$ cat config.mk
export PLATFORM = asap7
export DESIGN_NAME = biu8_master
export DESIGN_NICKNAME = d
export VERILOG_FILES = /design/src/rtl/biu8_pkg.sv /design/src/rtl/biu8_phase_tmr.sv /design/src/rtl/biu8_master.sv
export SDC_FILE = /design/constraint.sdc
export NUM_CORES = 1
export LEC_CHECK = 0
export ABC_AREA = 1
export ABC_CLOCK_PERIOD_IN_PS = 590
export BUFFER_PORTS_ARGS = -buffer_cell BUFx3_ASAP7_75t_R
export CORE_UTILIZATION = 55
export CORNER = BC
export DETAILED_ROUTE_END_ITERATION = 12
export GPL_TIMING_DRIVEN = 0
export HOLD_SLACK_MARGIN = 8.0
export PLACE_DENSITY = 0.85
export SETUP_SLACK_MARGIN = 50.0
export SLEW_MARGIN = 20
export SYNTH_ARGS = -nofsm -noshare
export SYNTH_HDL_FRONTEND = slang
export SYNTH_SLANG_ARGS = --single-unit
$ cat constraint.sdc
# times in ps, capacitances in fF
create_clock -name clk -period 590 [get_ports clk]
set_clock_uncertainty 20 [all_clocks]
set_input_delay 29.5 -clock clk [delete_from_list [all_inputs] [get_ports clk]]
set_output_delay 29.5 -clock clk [all_outputs]
set_load 1 [all_outputs]
$ cat src/rtl/biu8_pkg.sv
// rtl/biu8_pkg.sv - shared FSM type, size encodings and constants for biu8_master
package biu8_pkg;

    typedef enum logic [2:0] {IDLE, SETUP, STROBE, HOLD, DONE} state_t;

    localparam logic [1:0] SZ_BYTE = 2'd0;
    localparam logic [1:0] SZ_HALF = 2'd1;
    localparam logic [1:0] SZ_WORD = 2'd2;

    localparam int unsigned WAIT_LIMIT = 255;

    // the reserved encoding moves a full word
    function automatic logic [2:0] size_to_count(input logic [1:0] size);
        case (size)
            SZ_BYTE: return 3'd1;
            SZ_HALF: return 3'd2;
            SZ_WORD: return 3'd4;
            default: return 3'd4;
        endcase
    endfunction

endpackage

$ cat src/rtl/biu8_phase_tmr.sv
// rtl/biu8_phase_tmr.sv - loadable down-counter with zero flag, shared by setup/strobe/hold phases
module biu8_phase_tmr #(
    parameter int CNT_W = 4
) (
    input  logic             clk,
    input  logic             rst,
    input  logic             load,
    input  logic [CNT_W-1:0] load_val,
    output logic             zero
);

    logic [CNT_W-1:0] cnt;

    always_ff @(posedge clk) begin
        if (rst) begin
            cnt <= '0;
        end else if (load) begin
            cnt <= load_val;
        end else if (cnt != '0) begin
            cnt <= cnt - 1'b1;
        end
    end

    assign zero = (cnt == '0);

endmodule

$ cat src/rtl/biu8_master.sv
// rtl/biu8_master.sv - 8-bit strobed port initiator; optional wait handshake under BIU8_MASTER_WAIT_EN
module biu8_master
    import biu8_pkg::*;
#(
    parameter int SETUP_CYC  = 1,
    parameter int STROBE_CYC = 2,
    parameter int HOLD_CYC   = 1,
    parameter int CNT_W      = 4
) (
    input  logic        clk,
    input  logic        rst,
    input  logic        req_valid,
    output logic        req_ready,
    input  logic        req_we,
    input  logic [1:0]  req_size,
    input  logic [31:0] req_wdata,
    output logic        rsp_valid,
    output logic [31:0] rsp_rdata,
    output logic        busy,
    output logic [7:0]  bus_dout,
    input  logic [7:0]  bus_din,
    output logic        bus_sel,
    output logic        bus_en,
    output logic        bus_wr_n,
    output logic        bus_rd_n
`ifdef BIU8_MASTER_WAIT_EN
    ,
    input  logic        bus_wait_n,
    output logic        rsp_err
`endif
);

    localparam logic [CNT_W-1:0] LD_SETUP  = CNT_W'(SETUP_CYC - 1);
    localparam logic [CNT_W-1:0] LD_STROBE = CNT_W'(STROBE_CYC - 1);
    localparam logic [CNT_W-1:0] LD_HOLD   = CNT_W'((HOLD_CYC > 0) ? HOLD_CYC - 1 : 0);
    localparam bit CFG_OK = (SETUP_CYC >= 1) && (SETUP_CYC <= 15) &&
                            (STROBE_CYC >= 1) && (STROBE_CYC <= 15) &&
                            (HOLD_CYC >= 0) && (HOLD_CYC <= 15) &&
                            (SETUP_CYC <= (1 << CNT_W)) && (STROBE_CYC <= (1 << CNT_W)) &&
                            (HOLD_CYC <= (1 << CNT_W));

    cfg_range: assert property (@(posedge clk) CFG_OK)
        else $error("biu8_master: timing parameter out of range");

    state_t            state, state_nxt;
    logic              we_q, we_nxt;
    logic [31:0]       wdata_q, wdata_nxt;
    logic [2:0]        count_q;
    logic [1:0]        idx_q, idx_nxt;
    logic [31:0]       acc_q, acc_nxt;
    logic              tmr_load, tmr_zero;
    logic [CNT_W-1:0]  tmr_val;
    logic              accept, last_byte, final_strobe, strobe_done, stall, expire;
    logic              sel_d, en_d, wr_n_d, rd_n_d, rsp_valid_d;
    logic [7:0]        dout_d;
    logic [31:0]       rsp_rdata_d;

    biu8_phase_tmr #(.CNT_W(CNT_W)) u_tmr (
        .clk      (clk),
        .rst      (rst),
        .load     (tmr_load),
        .load_val (tmr_val),
        .zero     (tmr_zero)
    );

    assign accept       = req_valid && (state == IDLE);
    assign last_byte    = ({1'b0, idx_q} == (count_q - 3'd1));
    assign final_strobe = (state == STROBE) && tmr_zero;
    assign strobe_done  = final_strobe && !stall;
    assign we_nxt       = accept ? req_we : we_q;
    assign wdata_nxt    = accept ? req_wdata : wdata_q;
    assign req_ready    = (state == IDLE);
    assign busy         = (state != IDLE);

`ifdef BIU8_MASTER_WAIT_EN
    logic [7:0] wait_cnt;
    logic       err_q, err_nxt;

    // the strobe stretches in its final cycle until the peripheral releases wait or the limit runs out
    assign stall   = final_strobe && !bus_wait_n && (wait_cnt != 8'(WAIT_LIMIT));
    assign expire  = final_strobe && !bus_wait_n && (wait_cnt == 8'(WAIT_LIMIT));
    assign err_nxt = accept ? 1'b0 : (err_q | expire);

    always_ff @(posedge clk) begin
        if (rst) begin
            wait_cnt <= '0;
            err_q    <= 1'b0;
            rsp_err  <= 1'b0;
        end else begin
            wait_cnt <= stall ? wait_cnt + 8'd1 : 8'd0;
            err_q    <= err_nxt;
            rsp_err  <= (state_nxt == DONE) && err_nxt;
        end
    end
`else
    assign stall  = 1'b0;
    assign expire = 1'b0;
`endif

    always_ff @(posedge clk) begin
        if (rst) state <= IDLE;
        else     state <= state_nxt;
    end

    always_comb begin
        state_nxt = state;
        idx_nxt   = idx_q;
        acc_nxt   = acc_q;
        tmr_load  = 1'b0;
        tmr_val   = LD_SETUP;
        case (state)
            IDLE: if (req_valid) begin
                state_nxt = SETUP;
                tmr_load  = 1'b1;
                idx_nxt   = 2'd0;
                acc_nxt   = '0;
            end
            SETUP: if (tmr_zero) begin
                state_nxt = STROBE;
                tmr_load  = 1'b1;
                tmr_val   = LD_STROBE;
            end
            STROBE: if (strobe_done) begin
                if (!we_q) acc_nxt[{idx_q, 3'b000} +: 8] = expire ? 8'hFF : bus_din;
                if (HOLD_CYC > 0) begin
                    state_nxt = HOLD;
                    tmr_load  = 1'b1;
                    tmr_val   = LD_HOLD;
                end else if (last_byte) begin
                    state_nxt = DONE;
                end else begin
                    state_nxt = SETUP;
                    idx_nxt   = idx_q + 2'd1;
                    tmr_load  = 1'b1;
                end
            end
            HOLD: if (tmr_zero) begin
                if (last_byte) begin
                    state_nxt = DONE;
                end else begin
                    state_nxt = SETUP;
                    idx_nxt   = idx_q + 2'd1;
                    tmr_load  = 1'b1;
                end
            end
            DONE:    state_nxt = IDLE;
            default: state_nxt = IDLE;
        endcase
    end

    // bus outputs are decoded from the next state and registered, so they change with the state edge
    always_comb begin
        sel_d       = 1'b1;
        en_d        = 1'b0;
        wr_n_d      = 1'b1;
        rd_n_d      = 1'b1;
        dout_d      = bus_dout;
        rsp_valid_d = 1'b0;
        rsp_rdata_d = '0;
        case (state_nxt)
            SETUP, STROBE, HOLD: begin
                sel_d = !we_nxt;
                en_d  = we_nxt;
                if (we_nxt) dout_d = wdata_nxt[{idx_nxt, 3'b000} +: 8];
                if (state_nxt == STROBE) begin
                    wr_n_d = !we_nxt;
                    rd_n_d = we_nxt;
                end
            end
            DONE: begin
                rsp_valid_d = 1'b1;
                rsp_rdata_d = we_q ? 32'd0 : acc_nxt;
            end
            default: ;
        endcase
    end

    always_ff @(posedge clk) begin
        if (rst) begin
            we_q      <= 1'b0;
            wdata_q   <= '0;
            count_q   <= '0;
            idx_q     <= '0;
            acc_q     <= '0;
            bus_dout  <= '0;
            bus_sel   <= 1'b1;
            bus_en    <= 1'b0;
            bus_wr_n  <= 1'b1;
            bus_rd_n  <= 1'b1;
            rsp_valid <= 1'b0;
            rsp_rdata <= '0;
        end else begin
            we_q      <= we_nxt;
            wdata_q   <= wdata_nxt;
            count_q   <= accept ? size_to_count(req_size) : count_q;
            idx_q     <= idx_nxt;
            acc_q     <= acc_nxt;
            bus_dout  <= dout_d;
            bus_sel   <= sel_d;
            bus_en    <= en_d;
            bus_wr_n  <= wr_n_d;
            bus_rd_n  <= rd_n_d;
            rsp_valid <= rsp_valid_d;
            rsp_rdata <= rsp_rdata_d;
        end
    end

endmodule

$ cat asap7_excerpts/config.mk
# Excerpt of asap7/config.mk
# The design's config.mk overrides what is set with ?=.
export DONT_USE_CELLS          = *x1p*_ASAP7* *xp*_ASAP7*
export DONT_USE_CELLS          += SDF* ICG*
export MIN_ROUTING_LAYER       ?= M2
export MIN_CLK_ROUTING_LAYER   ?= M4
export MAX_ROUTING_LAYER       ?= M7
$ cat asap7_excerpts/tech.lef
# Excerpt of asap7/lef/asap7_tech_1x_201209.lef
LAYER M1
  TYPE ROUTING ;
  DIRECTION VERTICAL ;
  PITCH 0.036 ;
  WIDTH 0.018 ;
END M1
LAYER M2
  TYPE ROUTING ;
  DIRECTION HORIZONTAL ;
  WIDTH 0.018 ;
  PITCH 0.045 0.036 ;
END M2
LAYER M3
  TYPE ROUTING ;
  DIRECTION VERTICAL ;
  PITCH 0.036 ;
  WIDTH 0.018 ;
END M3
LAYER M4
  TYPE ROUTING ;
  DIRECTION HORIZONTAL ;
  PITCH 0.048 ;
  WIDTH 0.024 ;
END M4
LAYER M5
  TYPE ROUTING ;
  DIRECTION VERTICAL ;
  PITCH 0.048 ;
  WIDTH 0.024 ;
END M5
LAYER M6
  TYPE ROUTING ;
  DIRECTION HORIZONTAL ;
  PITCH 0.064 ;
  WIDTH 0.032 ;
END M6
LAYER M7
  TYPE ROUTING ;
  DIRECTION VERTICAL ;
  PITCH 0.064 ;
  WIDTH 0.032 ;
  TYPE ROUTING ;
  DIRECTION VERTICAL ;
END M7
# Excerpt of asap7/lef/asap7sc7p5t_28_R_1x_220121a.lef
SITE asap7sc7p5t
  CLASS CORE ;
  SIZE 0.054 BY 0.270 ;
END asap7sc7p5t
$ cat asap7_excerpts/setRC.tcl
# Excerpt of asap7/setRC.tcl
# kohm/um and fF/um, for estimates until the routed wires are extracted.
set_layer_rc -layer M2 -resistance 4.62311E-02 -capacitance 1.84542E-01
set_layer_rc -layer M3 -resistance 3.63251E-02 -capacitance 1.53955E-01
set_layer_rc -layer M4 -resistance 2.03083E-02 -capacitance 1.89434E-01
set_layer_rc -layer M5 -resistance 1.93005E-02 -capacitance 1.71593E-01
set_layer_rc -layer M6 -resistance 1.18619E-02 -capacitance 1.76146E-01
set_layer_rc -layer M7 -resistance 1.25311E-02 -capacitance 1.47030E-01
set_wire_rc -signal -resistance 3.23151E-02 -capacitance 1.73323E-01
set_wire_rc -clock -resistance 5.13971E-02 -capacitance 1.44549E-01
$ cat asap7_excerpts/cells.lib
/* An excerpt, not the whole library; the values are those that the flow read. Cells: for some kinds
   of gate, the type with the most total area after synthesis (run 1). It also covers part of the
   worst setup path after synthesis (run 1). Some of that path's arcs have their delay table, in
   full. The other tables are samples, cut to their first index points. Units and nominal
   conditions, the same in each file, are given once. Everything else is left out. */
/* asap7/lib/NLDM/asap7sc7p5t_AO_RVT_FF_nldm_211120.lib.gz */
library (asap7sc7p5t_AO_RVT_FF_nldm_211120) {
  delay_model : table_lookup;
  capacitive_load_unit (1,ff);
  leakage_power_unit : "1pW";
  time_unit : "1ps";
  voltage_unit : "1V";
  nom_temperature : 0;
  nom_voltage : 0.77;
  operating_conditions (PVT_0P77V_0C) {
    process : 1;
    temperature : 0;
    voltage : 0.77;
  }
  cell (AOI21x1_ASAP7_75t_R) {
    area : 0.11664;
    leakage_power () {
      value : 80.7926;
    }
    pin (Y) {
      direction : output;
      function : "(!A1 * !B) + (!A2 * !B)";
    }
    pin (A1) {
      direction : input;
      capacitance : 1.23979;
    }
    pin (A2) {
      direction : input;
      capacitance : 1.08977;
    }
    pin (B) {
      direction : input;
      capacitance : 1.24162;
    }
  }
}
/* asap7/lib/NLDM/asap7sc7p5t_INVBUF_RVT_FF_nldm_220122.lib.gz */
library (asap7sc7p5t_INVBUF_RVT_FF_nldm_211120) {
  lu_table_template (delay_template_7x7_x1) {
    variable_1 : input_net_transition;
    variable_2 : total_output_net_capacitance;
  }
  cell (BUFx6f_ASAP7_75t_R) {
    area : 0.1458;
    pin (Y) {
      direction : output;
      function : "A";
      timing () {
        related_pin : "A";
        timing_sense : positive_unate;
        timing_type : combinational;
        cell_rise (delay_template_7x7_x1) {
          index_1 ("5, 10, 20, 40, 80, 160, 320");
          index_2 ("2.88, 5.76, 11.52, 23.04, 46.08, 92.16, 184.32");
          values ( \
            "11.1796, 12.8783, 15.8158, 21.211, 31.6714, 52.4367, 93.878", \
            "12.7552, 14.4453, 17.3573, 22.7503, 33.1754, 54.0266, 95.4381", \
            "15.2904, 17.0001, 19.9247, 25.3504, 35.7968, 56.5456, 97.9057", \
            "18.7636, 20.5212, 23.5191, 28.9429, 39.4394, 60.216, 101.649", \
            "23.2679, 25.1298, 28.2278, 33.6601, 44.03, 64.9119, 106.453", \
            "28.7549, 30.8306, 34.1025, 39.6278, 50.11, 70.8639, 112.367", \
            "34.8474, 37.2272, 40.9109, 46.8083, 57.3144, 77.7961, 119.399" \
          );
        }
      }
    }
    pin (A) {
      direction : input;
      capacitance : 1.33316;
    }
  }
  cell (INVx1_ASAP7_75t_R) {
    area : 0.04374;
    leakage_power () {
      value : 32.6162;
    }
    pin (Y) {
      direction : output;
      function : "!A";
    }
    pin (A) {
      direction : input;
      capacitance : 0.683716;
    }
  }
  cell (INVx3_ASAP7_75t_R) {
    area : 0.0729;
    pin (Y) {
      direction : output;
      function : "!A";
      timing () {
        related_pin : "A";
        timing_sense : negative_unate;
        timing_type : combinational;
        cell_rise (delay_template_7x7_x1) {
          index_1 ("5, 10, 20, 40, 80, 160, 320");
          index_2 ("1.44, 2.88, 5.76, 11.52, 23.04, 46.08, 92.16");
          values ( \
            "4.33433, 5.65107, 8.23892, 13.3623, 23.5217, 43.7981, 84.3737", \
            "5.52383, 7.24391, 9.95335, 15.153, 25.1597, 45.4934, 86.1484", \
            "7.22276, 9.47072, 13.0249, 18.538, 28.7518, 48.9035, 89.4119", \
            "9.57215, 12.661, 17.4437, 24.6843, 35.7871, 55.9873, 96.3347", \
            "12.9264, 17.0005, 23.4641, 32.9358, 47.7739, 70.1984, 110.854", \
            "17.9092, 23.2924, 31.8372, 44.9038, 64.3855, 94.2093, 139.247", \
            "25.3584, 32.4478, 43.6872, 61.1956, 87.5443, 127.245, 186.824" \
          );
        }
      }
    }
    pin (A) {
      direction : input;
      capacitance : 1.95945;
    }
  }
}
/* asap7/lib/NLDM/asap7sc7p5t_OA_RVT_FF_nldm_211120.lib.gz */
library (asap7sc7p5t_OA_RVT_FF_nldm_211120) {
  cell (OAI21x1_ASAP7_75t_R) {
    area : 0.11664;
    leakage_power () {
      value : 91.5746;
    }
    pin (Y) {
      direction : output;
      function : "(!A1 * !A2) + (!B)";
    }
    pin (A1) {
      direction : input;
      capacitance : 1.23921;
    }
    pin (A2) {
      direction : input;
      capacitance : 1.07892;
    }
    pin (B) {
      direction : input;
      capacitance : 1.37889;
    }
  }
}
/* asap7/lib/NLDM/asap7sc7p5t_SIMPLE_RVT_FF_nldm_211120.lib.gz */
library (asap7sc7p5t_SIMPLE_RVT_FF_nldm_250407) {
  lu_table_template (delay_template_7x7) {
    variable_1 : input_net_transition;
    variable_2 : total_output_net_capacitance;
  }
  cell (NAND2x2_ASAP7_75t_R) {
    area : 0.1458;
    pin (Y) {
      direction : output;
      function : "(!A) + (!B)";
      timing () {
        related_pin : "A";
        timing_sense : negative_unate;
        timing_type : combinational;
        cell_rise (delay_template_7x7) {
          index_1 ("5, 10, 20, 40, 80, 160, 320");
          index_2 ("1.44, 2.88, 5.76, 11.52, 23.04, 46.08, 92.16");
          values ( \
            "7.70223, 9.71987, 13.6363, 21.3366, 36.6264, 67.135, 128.084", \
            "9.34862, 11.3785, 15.3199, 23.0438, 38.3531, 68.8662, 129.848", \
            "12.2252, 14.6549, 18.7669, 26.515, 41.8539, 72.3806, 133.367", \
            "16.3774, 19.5022, 24.8643, 33.517, 48.88, 79.4439, 140.475", \
            "22.4811, 26.5498, 33.5988, 44.9362, 62.9085, 93.5507, 154.657", \
            "31.7285, 37.1278, 46.3945, 61.2255, 84.9883, 121.485, 183.076", \
            "46.8582, 53.7978, 65.5195, 85.1937, 116.415, 164.683, 238.864" \
          );
        }
      }
    }
    pin (A) {
      direction : input;
      capacitance : 2.09909;
    }
    pin (B) {
      direction : input;
      capacitance : 2.22176;
    }
  }
  cell (NOR2x1_ASAP7_75t_R) {
    area : 0.08748;
    cell_leakage_power : 45.8729;
    leakage_power () {
      value : 45.8729;
    }
    pin (Y) {
      direction : output;
      function : "(!A * !B)";
    }
    pin (A) {
      direction : input;
      capacitance : 1.08944;
    }
    pin (B) {
      direction : input;
      capacitance : 1.10419;
    }
  }
}
/* asap7/lib/NLDM/asap7sc7p5t_SEQ_RVT_FF_nldm_220123.lib */
library (asap7sc7p5t_SEQ_RVT_FF_nldm_220123) {
  power_lut_template (passive_power_template_7x1) {
    variable_1 : input_transition_time;
  }
  cell (DFFHQNx1_ASAP7_75t_R) {
    area : 0.2916;
    leakage_power () {
      value : 150.698;
    }
    pin (QN) {
      direction : output;
      function : "IQN";
    }
    pin (CLK) {
      direction : input;
      capacitance : 0.52201;
      internal_power () {
        when : "(!D * !QN)";
        fall_power (passive_power_template_7x1) {
          index_1 ("5, 10, 20");
          values ( \
            "0.729938, 0.724046, 0.718802" \
          );
        }
      }
    }
    pin (D) {
      direction : input;
      capacitance : 0.62135;
    }
    ff (IQN,IQNN) {
      clocked_on : "CLK";
      next_state : "!D";
    }
  }
}
; After elaboration in Yosys (flattened, before gate mapping)
; Index checks and enable logic that the tools add are counted.
[classes]
add_sub_neg = 4
eq_ne = 9
shift = 3
n_reduce_logical = 14
n_mux = 29
bitwise_logic = 3
[op_table]
columns = op, n
row1 = 2-to-1 mux 32 bit, 4
row2 = one-hot mux 32 bit (2 select lines), 1
row3 = bitwise mux 32 bit, 1
row4 = "variable shift 8 x 7 -> 32 bit, first input constant", 1
row5 = variable part select 32 x 6 -> 8 bit, 1
row6 = variable part select 8 x 7 -> 32 bit, 1
row7 = 2-to-1 mux 3 bit, 5
row8 = "== test 3 x 2 -> 1 bit, second input constant", 4
row9 = one-hot mux 3 bit (4 select lines), 1
row10 = 2-to-1 mux 1 bit, 9
row11 = OR reduction 3 bit, 3
row12 = 2-to-1 mux 4 bit, 2
row13 = negation 5 -> 7 bit, 1
row14 = "== test 3 x 1 -> 1 bit, second input constant", 2
row15 = 2-to-1 mux 2 bit, 3
row16 = one-hot mux 3 bit (2 select lines), 1
row17 = logical NOT 4 bit, 1
row18 = one-hot mux 1 bit (4 select lines), 1
row19 = one-hot mux 2 bit (2 select lines), 1
row20 = nonzero test 4 bit, 1
row21 = "subtractor 4 x 1 -> 4 bit, second input constant", 1
row22 = == test 2 x 3 -> 1 bit, 1
row23 = "== test 3 bit, second input constant", 1
row24 = logical NOT 3 bit, 1
row25 = 11 further kinds, 14
[word_totals]
word_cells = 76
register_bits = 122
input_bits = 46

; Depth between registers and ports, before layout
; Gate-level depths: netlist (run 1).
[depth]
depth_word = 9
depth_mapped = 13
depth_no_buf = 12

; Cells and area by module
; Synthesis (run 1) repeated with hierarchy kept, for this count alone.
[unflattened]
cells_unflattened = 612
hier_area_um2 = 82.129
[by_module_without_submodules]
columns = mod, instances, cells_per_inst, area_per_inst_um2
row1 = biu8_master, 1, 582, 78.207
row2 = biu8_phase_tmr, 1, 30, 3.922

; Least setup slack after synthesis (run 1)
; Ideal clock, no wire load.
[synth_timing]
kind = register -> register
from = reg state[1]
to = reg bus_dout[5]
path_stages_with_launch = 11
setup_ps = 15.0
path_buffers = 1
required_time_ps = 555.0
t_arrival_ps = 219.4
setup_slack_ps = 335.6
cell_sequence = DFFHQNx1 INVx3 AND3x1 NAND2x1 AND2x4 NAND2x2 OAI21x1 AOI21x1 BUFx6f OAI21x1 AOI21x1
[synth_via]
elab_chain_cells = 7
elab_cells_between_ends = 20
classes_between = eq/ne (6) / shift (1) / mux (8) / reduce/logical (5)
[synth_rtl]
columns = item, line
row1 = "start, declared", biu8_master.sv:45  ; state_t state, state_nxt;
row2 = "start signal, assigned", biu8_master.sv:102  ; else state <= state_nxt;
row3 = == test 3 x 2 -> 1 bit, "biu8_master.sv:68, biu8_master.sv:111"
row4 = logical AND 1 bit, biu8_master.sv:68  ; assign final_strobe = (state == STROBE) && tmr_zero;
row5 = 2-to-1 mux 3 bit, biu8_master.sv:123  ; STROBE: if (strobe_done) begin
row6 = one-hot mux 3 bit (4 select lines), biu8_master.sv:111  ; case (state)
row7 = == test 3 x 2 -> 1 bit or == test 3 x 1 -> 1 bit (tied branches), biu8_master.sv:160  ; case (state_nxt)
row8 = OR reduction 3 bit, biu8_master.sv:160
row9 = AND reduction 2 bit (no source line), n/a
row10 = "end signal, assigned", biu8_master.sv:198  ; bus_dout <= dout_d;
row11 = "end, declared", biu8_master.sv:20  ; output logic [7:0] bus_dout,
; Several ways; a longest one is shown, not always the timed one.
; A chain may end at the register's enable or synchronous reset.

; Final worst setup path (run 1)
[layout_timing]
from = reg u_tmr.cnt[0]
to = reg bus_dout[5]
[layout_via]
elab_chain_cells = 7
elab_cells_between_ends = 14
classes_between = eq/ne (3) / shift (1) / mux (6) / reduce/logical (4)
[layout_rtl]
columns = item, line
row1 = "start, declared", biu8_phase_tmr.sv:12  ; logic [CNT_W-1:0] cnt;
row2 = "start signal, assigned", biu8_phase_tmr.sv:18  ; cnt <= load_val;
row3 = "start signal, assigned", biu8_phase_tmr.sv:20  ; cnt <= cnt - 1'b1;
row4 = logical NOT 4 bit (*), biu8_phase_tmr.sv:24  ; assign zero = (cnt == '0);
row5 = branches (longest 6 deep; another with variable part select 32 x 6 -> 8 bit), n/a
; Every way passes the cells marked *.

; Use of the excerpt's cells after synthesis (run 1)
[synth_cell_usage]
columns = cell, n, area_um2
row1 = DFFHQNx1, 121, 35.284
row2 = NOR2x1, 103, 9.010
row3 = AOI21x1, 51, 5.949
row4 = INVx1, 106, 4.636
row5 = OAI21x1, 32, 3.732
row6 = BUFx6f, 4, 0.583
row7 = NAND2x2, 4, 0.583
row8 = INVx3, 2, 0.146
row9 = other types (25), 213, 20.631
row10 = all cells, 636, 80.554

; Slew, load and delay along the worst setup path after synthesis (run 1)
; Ideal clock, no wire load.
[synth_path_start]
kind = register -> register
launch_clk_at_ps = 0.0
[synth_path_arcs]
columns = cell, pins, edges, input_transition_ps, load_cap_fF, arc_delay_ps
row1 = DFFHQNx1, CLK -> QN, rise -> fall, 0.0, 3.68, 42.5
row2 = INVx3, A -> Y, fall -> rise, 28.5, 6.17, 15.3
row3 = AND3x1, A -> Y, rise -> rise, 19.1, 4.62, 31.5
row4 = NAND2x1, A -> Y, rise -> fall, 31.7, 3.07, 14.9
row5 = AND2x4, A -> Y, fall -> fall, 23.2, 2.04, 19.4
row6 = NAND2x2, A -> Y, fall -> rise, 6.5, 1.76, 8.6
row7 = OAI21x1, A2 -> Y, rise -> fall, 10.7, 2.77, 11.4
row8 = AOI21x1, A2 -> Y, fall -> rise, 22.9, 8.36, 31.4
row9 = BUFx6f, A -> Y, rise -> rise, 53.8, 11.94, 25.3
row10 = OAI21x1, A2 -> Y, rise -> fall, 16.4, 1.24, 9.1
row11 = AOI21x1, B -> Y, fall -> rise, 14.2, 0.62, 9.7
[synth_capture]
t_arrival_ps = 219.4
required_time_ps = 555.0
setup_slack_ps = 335.6

==> results.tsv, run 1 <==
stage	metric	value	unit
timing	setup_viol	0	
worst_setup_path	arrival	311	ps
yosys	synthFlopType	DFFHQNx1	
global_routing	grtUsagem3	26.7	%
clock_network	clk_path_buf_depth	2	
detailed_routing	ant_nets	0	
finish	antenna_cells	0	
die	num_rows	44	
yosys	yosysMostFrequentCell	DFFHQNx1	
placement	placed_cell_area	91.1	um^2
global_routing	use_m2	22.3	%
clock_network	cts_max_level	4	
worst_setup_path	critPathKind	reg -> reg	
clock_network	cts_buffers	17	
global_routing	m4_usage	3.97	%
clock_network	root_buffer	BUFx4	
global_routing	grt_use_total	11.6	%
power_and_ir_drop	p_comb_share	34.1	%
yosys	yosys.area.top_type	DFFHQNx1	
yosys	syn-num-nets	682	
global_routing	grt_pass1_vias	6052	
global_routing	grt_first_pass_wirelength	2910	um
timing	tns	0	ps
timing	whs	12.9	ps
global_routing	grt-ovfl-total	0	
clock_network	cts_tree	done	
worst_setup_path	cp_max_fo	10	
worst_setup_path	end_kind	flop	
power_and_ir_drop	ir_worst_vdd	3.91	mV
placement	place.gp.congestion	0.528	
timing	layout_min_cycle_time	279	ps
finish	nNetsFinal	935	
detailed_routing	wl	1810	um
yosys	synth-seq-area-share	43.8	%
finish	drive_gt1_share	40.8	%
detailed_routing	dr.pass1.iters	3	
power_and_ir_drop	switching_power	430	uW
worst_setup_path	critical_path_required	622	ps
yosys	yosysWarningCount	1	
power_and_ir_drop	pwr-share-seq	29.4	%
clock_network	post-cts-setup-buffers	0	
detailed_routing	via_count	6156	
timing	relSlewSlack	76.8	%
outcome	status	finished, final reports clean	
power_and_ir_drop	p_int	928	uW
die	die_width	14.1	um
clock_network	clock_sinks	121	
yosys	syn-instance-count	636	
timing	fin_crit_sh	47.3	%
yosys	synth_top_cell_area_share	43.8	%
global_routing	grt_max_degree	17	
timing	worst_pin_slew	74.2	ps
detailed_routing	drt_iter0_drc	64	
power_and_ir_drop	switching_share	31.7	%
yosys	async_flop_share	0	%
yosys	synth-seq-cells	121	
worst_setup_path	start_kind	flop	
placement	post-dp-hpwl	1150	um
die	die_y	14.1	um
finish	fin_util	76.3	%
timing	rsz0062_at_grt	no	
timing	report.final.hold_viol_count	0	
detailed_routing	drc	0	
yosys	ys_top_cells_by_area	DFFHQNx1 44%, NOR2x1 11%, AOI21x1 7.4%	
finish	area_growth_syn_to_layout	35.5	%
timing	max_freq	3.58	GHz
clock_network	clk_latency	62	ps
finish	final_area	109	um^2
yosys	yosys-top-cells-count	121 x DFFHQNx1, 106 x INVx1, 103 x NOR2x1, 51 x AOI21x1, 41 x AND2x2	
power_and_ir_drop	pwr-share-clk	36.5	%
yosys	synth_area	80.6	um^2
placement	port_buffers	91	
hold_path	min_path_type	in -> reg	
detailed_routing	wl_per_cell	1.83	um
timing	slew_viol_final	0	
die	die_area	199	um^2
flow_run	drv_cap	0	
global_routing	grt_busiest_layer	M3	
yosys	postSynthAreaPerCell	0.127	um^2
detailed_routing	viasPerCell	6.22	
power_and_ir_drop	leakage	70.9	nW
die	start_util	56.3	%
clock_network	clk_pin_slew_worst_paths	12	ps
yosys	yosysUniqueCellTypes	33	
die	core-area	143	um^2
power_and_ir_drop	power_density	12400	nW/um^2
die	ios	93	
power_and_ir_drop	total_power	1.36	mW
layout make-up:
class,instances,area (um^2)
Clock inverter,4,0.656
Clock buffer,27,7.01
Sequential cell,121,35.3
Tap cell,88,2.57
Buffer,30,2.65
Timing Repair Buffer,234,18.4
Inverter,112,5.04
Fill cell,539,33.9
Multi-Input combinational cell,373,37.6
power groups by stage:
stage | Clock (mW) | Sequential [mW] | Combinational (mW)
4_1_cts | 0.496 | 0.399 | 0.456
3_5_place_dp | 0 | 0.408 | 0.406
2_1_floorplan | 0 | 0.406 | 0.334
6_report | 0.495 | 0.399 | 0.464
5_1_grt | 0.507 | 0.401 | 0.479
3_3_place_gp | 0 | 0.408 | 0.400
flip-flops by register name (all words and copies together) (netlist names), 2 cells and up:
signal,cells
acc_q,32
rsp_rdata,32
wdata_q,32
bus_dout,8
u_tmr.cnt,4
count_q,3
state,3
idx_q,2
worst paths after layout:
kind	startpoint	to	slack, ps	cells after the start
min	bus_din[3]	acc_q[27]$_SDFF_PP0_	13	6
max reg2reg	u_tmr.cnt[0]$_SDFFE_PP0P_	bus_dout[5]$_SDFFE_PP0P_	311	10
min reg2reg	acc_q[24]$_SDFF_PP0_	rsp_rdata[24]$_SDFF_PP0_	23	3
max	u_tmr.cnt[0]$_SDFFE_PP0P_	bus_dout[5]$_SDFFE_PP0P_	311	10
stage by stage:
step           cells  setup slack (ps)
2_1_floorplan    636               336
3_3_place_gp     815               320
3_5_place_dp     815               317
4_1_cts          989               316
5_1_grt          989               303
6_report         989               311
per-layer routing:
metal / wire length (um) / share of wire [%]
M2: 609 / 34
M3: 991 / 55
M4: 158 / 8.7
M5: 47 / 2.6
M6: 0 / 0
M7: 0 / 0
logic make-up after synthesis:
group	after synthesis	synth area share (%)
flip-flops	121	43.8
buffers and inverters	142	9.56
XOR/XNOR	6	1.23
AO/OA/AOI/OAI	150	20.8
AND/OR/NAND/NOR	217	24.6
placed cells by master, fill, tap and decap left out, drive strengths merged:
| master | synthesis | routed |
|---|---|---|
| OA211 | 1 | 1 |
| AND5 | 1 | 1 |
| BUF | 30 | 291 |
| DFFHQN | 121 | 121 |
| NAND2 | 43 | 43 |
| OA21 | 10 | 10 |
| CKINVDC | 0 | 1 |
| AND2 | 42 | 42 |
| OAI22 | 1 | 1 |
| AOI22 | 14 | 14 |
| OR4 | 4 | 4 |
| AO21 | 37 | 37 |
| AND3 | 15 | 15 |
| XNOR2 | 2 | 2 |
| NOR2 | 107 | 107 |
| NOR3 | 1 | 1 |
| AOI21 | 51 | 51 |
| OAI21 | 32 | 32 |
| XOR2 | 4 | 4 |
| INV | 112 | 115 |
| NAND3 | 2 | 2 |
| OR2 | 2 | 2 |
| AO22 | 4 | 4 |
repair_timing:
item                      in CTS  in global routing
gates resized for setup        0                  0
hold endpoints to repair     115                  0
hold buffers                 143                  0
critical path, cell delays in order, from the launching register on:
cell	delay (ps)
DFFHQNx1	47
NAND2x2	23
NOR3x1	27
NAND3x1	23
OAI21x1	13
NOR2x1	30
BUFx3	31
OAI21x1	14
AOI21x1	14
NOR2x1	12
AOI21x1	9
Note: power is estimated with default switching activity, not from simulation.
==> run 2: changes to the inputs <==
- ABC_CLOCK_PERIOD_IN_PS: 590 -> 250
- CORE_UTILIZATION: 55 -> 52
- PLACE_DENSITY: 0.85 -> 0.84
- clock period: 590 -> 250 ps (I/O delays scaled with it)
==> results.tsv, run 2 (synthesis results as in run 1) <==
stage	metric	value	unit
clock_network	cts_max_level	4	
power_and_ir_drop	pwr-share-clk	26.6	%
clock_network	clk_latency	62	ps
placement	placed_cell_area	92.6	um^2
hold_path	min_path_type	in -> reg	
power_and_ir_drop	ir_worst_vdd	8.68	mV
worst_setup_path	critical_path_required	280	ps
worst_setup_path	cp_max_fo	7	
placement	port_buffers	91	
worst_setup_path	crit_slowest_cell	DFFHQNx2	
die	start_util	53.4	%
power_and_ir_drop	p_comb_share	45.5	%
detailed_routing	via_count	7118	
worst_setup_path	reg2reg_from	state[2]$_SDFF_PP0_	
placement	post-dp-hpwl	1170	um
worst_setup_path	r2r_cells	12	
finish	antenna_cells	0	
timing	slew_viol_final	0	
placement	dp_slack	-21.3	ps
detailed_routing	dr.pass1.iters	4	
worst_setup_path	worst-path-buf-inv	4	
clock_network	root_buffer	BUFx4	
die	ios	93	
timing	relSlewSlack	84.3	%
worst_setup_path	cp_cell_sequence	AND3x1 > BUFx3 > NAND2x2 > INVx3 > BUFx12f > BUFx12f > NOR2x2 > AO21x1 > OAI21x1 > AOI21x1 > NOR2x1 > AOI21x1	
power_and_ir_drop	p_int	2.26	mW
timing	fin_crit_sh	100	%
detailed_routing	wl	2370	um
global_routing	grt_pass1_vias	6733	
die	die_y	14.4	um
die	num_rows	45	
outcome	status	finished with violations	
global_routing	grt_use_total	12.6	%
finish	drive_gt1_share	53.8	%
finish	top_regs	acc_q: 32 flops, rsp_rdata: 32 flops, wdata_q: 32 flops	
hold_path	holdPathEnd	wdata_q[1]$_SDFF_PP0_	
finish	final_cell_mix	198 x BUFx2, 134 x BUFx3, 118 x DFFHQNx1, 93 x INVx1, 72 x NOR2x1	
power_and_ir_drop	switching_share	34.0	%
clock_network	clock_sinks	121	
finish	fin_util	81.8	%
flow_run	drv_cap	0	
timing	layout_min_cycle_time	251	ps
die	core-area	151	um^2
timing	setup_slack	-1.22	ps
worst_setup_path	ff2ff_setup_slack	-1	ps
finish	layout_commonest_cell	BUFx2	
detailed_routing	ant_nets	0	
placement	place.gp.congestion	0.541	
detailed_routing	drc	0	
die	die_area	209	um^2
worst_setup_path	arrival	281	ps
worst_setup_path	critPathKind	reg -> reg	
clock_network	clk_path_buf_depth	2	
timing	setup_viol	2	
timing	report.final.hold_viol_count	0	
clock_network	clk_pin_slew_worst_paths	11	ps
power_and_ir_drop	leakage	86.0	nW
detailed_routing	viasPerCell	6.46	
finish	nNetsFinal	1046	
detailed_routing	drt_iter0_drc	151	
power_and_ir_drop	switching_power	1.16	mW
worst_setup_path	cpPeakStageDelay	51	ps
worst_setup_path	end_kind	flop	
clock_network	cts_tree	done	
timing	rsz0062_at_grt	yes	
hold_path	whs_path_depth	7	
power_and_ir_drop	pwr-share-seq	27.9	%
worst_setup_path	path_delay_family	buffers and inverters	
hold_path	worstHoldStart	req_wdata[1]	
global_routing	grt-ovfl-total	0	
worst_setup_path	start_kind	flop	
outcome	failed_checks	setup timing	
worst_setup_path	r2r-end	bus_dout[3]$_SDFFE_PP0P_	
detailed_routing	wl_per_cell	2.15	um
finish	final_area	123	um^2
timing	worst_pin_slew	50.1	ps
clock_network	cts_buffers	17	
die	die_width	14.4	um
power_and_ir_drop	power_density	27800	nW/um^2
global_routing	grt_first_pass_wirelength	3320	um
global_routing	grt_max_degree	17	
timing	max_freq	3.98	GHz
finish	area_growth_syn_to_layout	53.3	%
[run 2: final cells by class]
type	count	area, um^2
inverter	112	5.41
multi-input combinational	373	40.6
clock buffer	28	5.42
tap	90	2.62
clock inverter	3	0.219
sequential	121	35.3
timing repair buffer	345	29.4
fill	432	27.4
buffer	30	4.46
[run 2: per-stage QoR]
stage | TNS (ps) | hold slack [ps] | std cells | power [mW]
floorplan | -1.41 | -2.98 | 636 | 1.81
global placement | -176 | 11.4 | 817 | 1.97
detailed placement | -238 | 12.1 | 817 | 1.98
CTS | 0 | -13.8 | 1077 | 3.20
global route | -17.1 | 8.31 | 1102 | 3.49
finish | -1.63 | 10.6 | 1102 | 3.43
[run 2: power groups by stage]
| stage | Sequential [mW] | Clock, mW | Combinational (mW) |
|---|---|---|---|
| final | 0.955 | 0.913 | 1.56 |
| after global routing | 0.958 | 0.935 | 1.59 |
| after CTS | 0.949 | 0.904 | 1.35 |
| after detailed placement | 0.968 | 0 | 1.02 |
| after global placement | 0.966 | 0 | 1.00 |
| after floorplan | 0.963 | 0 | 0.843 |
[run 2: what timing repair did]
item                                    in CTS  in global routing
gates cloned                                 8                  0
setup buffers                               41                 17
endpoints found under the setup margin     117                121
hold endpoints to repair                   118                  7
pin swaps                                   30                 37
hold buffers                               180                  8
gates resized for setup                     74                 59
[run 2: per-layer routing]
layer	routed length [um]	vias up	global-route usage [%]
M3	1320	506	29.4
M5	91	0	3.58
M2	730	3817	24.0
M4	229	96	3.49
M1	-	2699	-
M7	0	-	0
M6	0	0	0
[run 2: worst register-to-register path, stage by stage (launching register included)]
cell and delay, ps:
DFFHQNx2 51, AND3x1 19, BUFx3 15, NAND2x2 14, INVx3 11, BUFx12f 17, BUFx12f 19, NOR2x2 9
AO21x1 17, OAI21x1 13, AOI21x1 13, NOR2x1 11, AOI21x1 10
[run 2: worst max-delay path by stage]
| stage | cells past startpoint | endpoint | slack (ps) | startpoint |
|---|---|---|---|---|
| 4_1_cts | 11 | bus_dout[7]$_SDFFE_PP0P_ | 10 | u_tmr.cnt[1]$_SDFFE_PP0P_ |
| 6_report | 12 | bus_dout[3]$_SDFFE_PP0P_ | -1 | state[2]$_SDFF_PP0_ |
| 3_3_place_gp | 10 | bus_dout[5]$_SDFFE_PP0P_ | -19 | state[1]$_SDFF_PP0_ |
| 3_5_place_dp | 10 | bus_dout[5]$_SDFFE_PP0P_ | -21 | u_tmr.cnt[0]$_SDFFE_PP0P_ |
| 5_1_grt | 11 | bus_dout[7]$_SDFFE_PP0P_ | -5 | u_tmr.cnt[1]$_SDFFE_PP0P_ |
| 2_1_floorplan | 10 | bus_dout[5]$_SDFFE_PP0P_ | -0.7 | state[1]$_SDFF_PP0_ |
==> run 3: changes to the inputs <==
- ABC_AREA: 1 -> unset
==> results.tsv, run 3 <==
stage	metric	value	unit
outcome	status	finished with violations	
outcome	failed_checks	setup timing	
power_and_ir_drop	p_comb_share	38.0	%
global_routing	grt_use_total	13.3	%
yosys	postSynthAreaPerCell	0.126	um^2
die	ios	93	
worst_setup_path	cp_max_fo	6	
worst_setup_path	arrival	293	ps
clock_network	clk_path_buf_depth	2	
yosys	synth-seq-area-share	42.1	%
finish	nNetsFinal	1082	
timing	setup_viol	48	
yosys	async_flop_share	0	%
timing	fin_crit_sh	104	%
die	die_y	14.7	um
placement	placed_cells	846	
yosys	synth_compound_area_share	20.2	%
die	core-area	157	um^2
yosys	yosysWarningCount	1	
hold_path	worstHoldStart	req_wdata[13]	
yosys	synth_fa_ha_area_share	0	%
power_and_ir_drop	pwr-share-clk	30.9	%
die	die_area	216	um^2
timing	setup_slack	-9.61	ps
finish	drive_gt1_share	57.7	%
yosys	ys_top_cells_by_area	DFFHQNx1 42%, NOR2x1 6.6%, INVx1 5.5%	
yosys	synthXorXnorAreaFrac	0.383	%
clock_network	clk_latency	62	ps
detailed_routing	drt_iter0_drc	223	
worst_setup_path	critical_path_required	283	ps
finish	n_fill_cell	524	
yosys	synthFlopType	DFFHQNx1	
timing	report.final.hold_viol_count	0	
yosys	yosysMostFrequentCell	DFFHQNx1	
detailed_routing	ant_nets	0	
clock_network	clk_pin_slew_worst_paths	11	ps
worst_setup_path	start_kind	flop	
yosys	synth-seq-cells	121	
yosys	synth_top_cell_area_share	42.1	%
power_and_ir_drop	switching_power	950	uW
worst_setup_path	cpMostUsedCell	BUFx6f	
detailed_routing	drc	0	
power_and_ir_drop	total_power	2.96	mW
clock_network	root_buffer	BUFx4	
timing	worst_pin_slew	48.8	ps
die	num_rows	46	
yosys	syn-num-nets	709	
timing	relSlewSlack	84.7	%
timing	tns	-229	ps
die	start_util	53.4	%
finish	area_growth_syn_to_layout	48.4	%
worst_setup_path	crit_start	state[1]$_SDFF_PP0_	
worst_setup_path	cp_cell_sequence	BUFx6f > AND4x1 > BUFx6f > AO31x2 > OA221x2 > AND3x2 > BUFx6f > AND4x2 > OA211x2 > AO221x2	
detailed_routing	viasPerCell	6.92	
worst_setup_path	reg2reg_from	state[1]$_SDFF_PP0_	
global_routing	grt_max_degree	17	
detailed_routing	wl	2450	um
timing	max_freq	3.85	GHz
clock_network	clock_sinks	121	
power_and_ir_drop	p_int	2.01	mW
placement	post-dp-hpwl	1330	um
power_and_ir_drop	pwr-share-seq	31.1	%
worst_setup_path	end_kind	flop	
worst_setup_path	crit_slowest_cell	DFFHQNx1	
finish	top_regs	acc_q: 32 flops, rsp_rdata: 32 flops, wdata_q: 32 flops	
hold_path	min_path_type	in -> reg	
global_routing	grt-ovfl-total	0	
detailed_routing	via_count	7888	
placement	place.gp.congestion	0.580	
yosys	yosys-top-cells-count	121 x DFFHQNx1, 106 x INVx1, 63 x NOR2x1, 52 x OR3x1, 46 x AND2x2	
timing	rsz0062_at_grt	yes	
timing	slew_viol_final	0	
detailed_routing	wl_per_cell	2.15	um
yosys	synth_comb_area_leader	simple AND/OR/NAND/NOR gates	
worst_setup_path	cpPeakStageDelay	39	ps
placement	port_buffers	91	
yosys	yosys.area.top_type	DFFHQNx1	
die	die_width	14.7	um
detailed_routing	dr.pass1.iters	4	
finish	final_area	124	um^2
finish	antenna_cells	0	
finish	layout_commonest_cell	BUFx2	
clock_network	cts_max_level	4	
power_and_ir_drop	ir_worst_vdd	9.58	mV
placement	placed_cell_area	95.7	um^2
timing	layout_min_cycle_time	260	ps
yosys	syn-instance-count	663	
power_and_ir_drop	power_density	23800	nW/um^2
finish	final_cell_mix	243 x BUFx2, 120 x DFFHQNx1, 115 x BUFx3, 105 x INVx1, 52 x NOR2x1	
global_routing	grt_first_pass_wirelength	3590	um
global_routing	grt_pass1_vias	7362	
clock_network	cts_buffers	17	
placement	dp_slack	-31.2	ps
yosys	yosysUniqueCellTypes	41	
yosys	synth_area	83.8	um^2
worst_setup_path	critPathKind	reg -> reg	
yosys	synth-simple-area-share	26.6	%
power_and_ir_drop	switching_share	32.0	%
finish	finalNonFillerCells	1140	
clock_network	cts_tree	done	
power_and_ir_drop	leakage	89.3	nW
flow_run	drv_cap	0	
-- run 3: final cells by class --
class	instances	area [um^2]	area share, %
Multi-Input combinational cell	388	41.6	33.4
Sequential cell	121	35.3	28.4
Clock inverter	10	0.948	0.762
Tap cell	92	2.68	2.16
Clock buffer	21	4.71	3.79
Buffer	45	5.92	4.76
Timing Repair Buffer	354	28.4	22.8
Inverter	109	4.88	3.93
-- run 3: path summary, 6_finish.rpt --
check                              endpoint  slack (ps)  cells past startpoint
setup reg to reg   bus_dout[6]$_SDFFE_PP0P_         -10                     10
hold / removal       wdata_q[13]$_SDFF_PP0_          11                      7
setup / recovery   bus_dout[6]$_SDFFE_PP0P_         -10                     10
hold reg to reg   u_tmr.cnt[3]$_SDFFE_PP0P_          23                      2
-- run 3: cell families (layout without fill, tap and decap cells) --
group           after synthesis  count (layout)
compound gates              142             142
flops                       121             121
buf+inv                     154             539
xor+xnor                      2               2
simple gates                244             244
-- run 3: critical path, delay by kind of cell (launching register included) --
| family | cells | cell delay, ps |
|---|---|---|
| buffers and inverters | 3 | 44 |
| AOI/OAI and AO/OA | 4 | 72 |
| and+or+nand+nor | 3 | 73 |
| DFF | 1 | 39 |
-- run 3: per-layer routing --
metal	wire length (um)	track usage (%)	vias to the layer above	share of wire, %
M7	0	0	-	0
M6	0	0	0	0
M5	78	3.49	0	3.2
M4	298	3.95	114	12
M3	1330	30.7	727	54
M2	741	25.7	4102	30
M1	-	-	2945	-
-- run 3: what timing repair did --
item | CTS | global route
endpoints found under the hold margin | 118 | 17
setup buffers | 27 | 2
hold buffers | 184 | 44
pin swaps | 34 | 12
resized for setup | 60 | 17
setup endpoints to repair | 120 | 121
gates cloned | 4 | 2
-- run 3: metrics by stage --
stage               hold WS [ps]  util (%)
detailed placement          14.0      61.0
floorplan                  -3.52         -
global placement            13.7      61.0
global route                8.28      79.3
CTS                        -26.3      76.5
finish                      10.6      79.3
-- run 3: power by group through the flow --
stage,sequential (mW),clock (mW),combinational (mW)
after CTS,0.919,0.910,1.04
after floorplan,0.939,0,0.723
after detailed placement,0.945,0,0.865
after global placement,0.943,0,0.852
final,0.922,0.916,1.13
after global routing,0.924,0.937,1.15
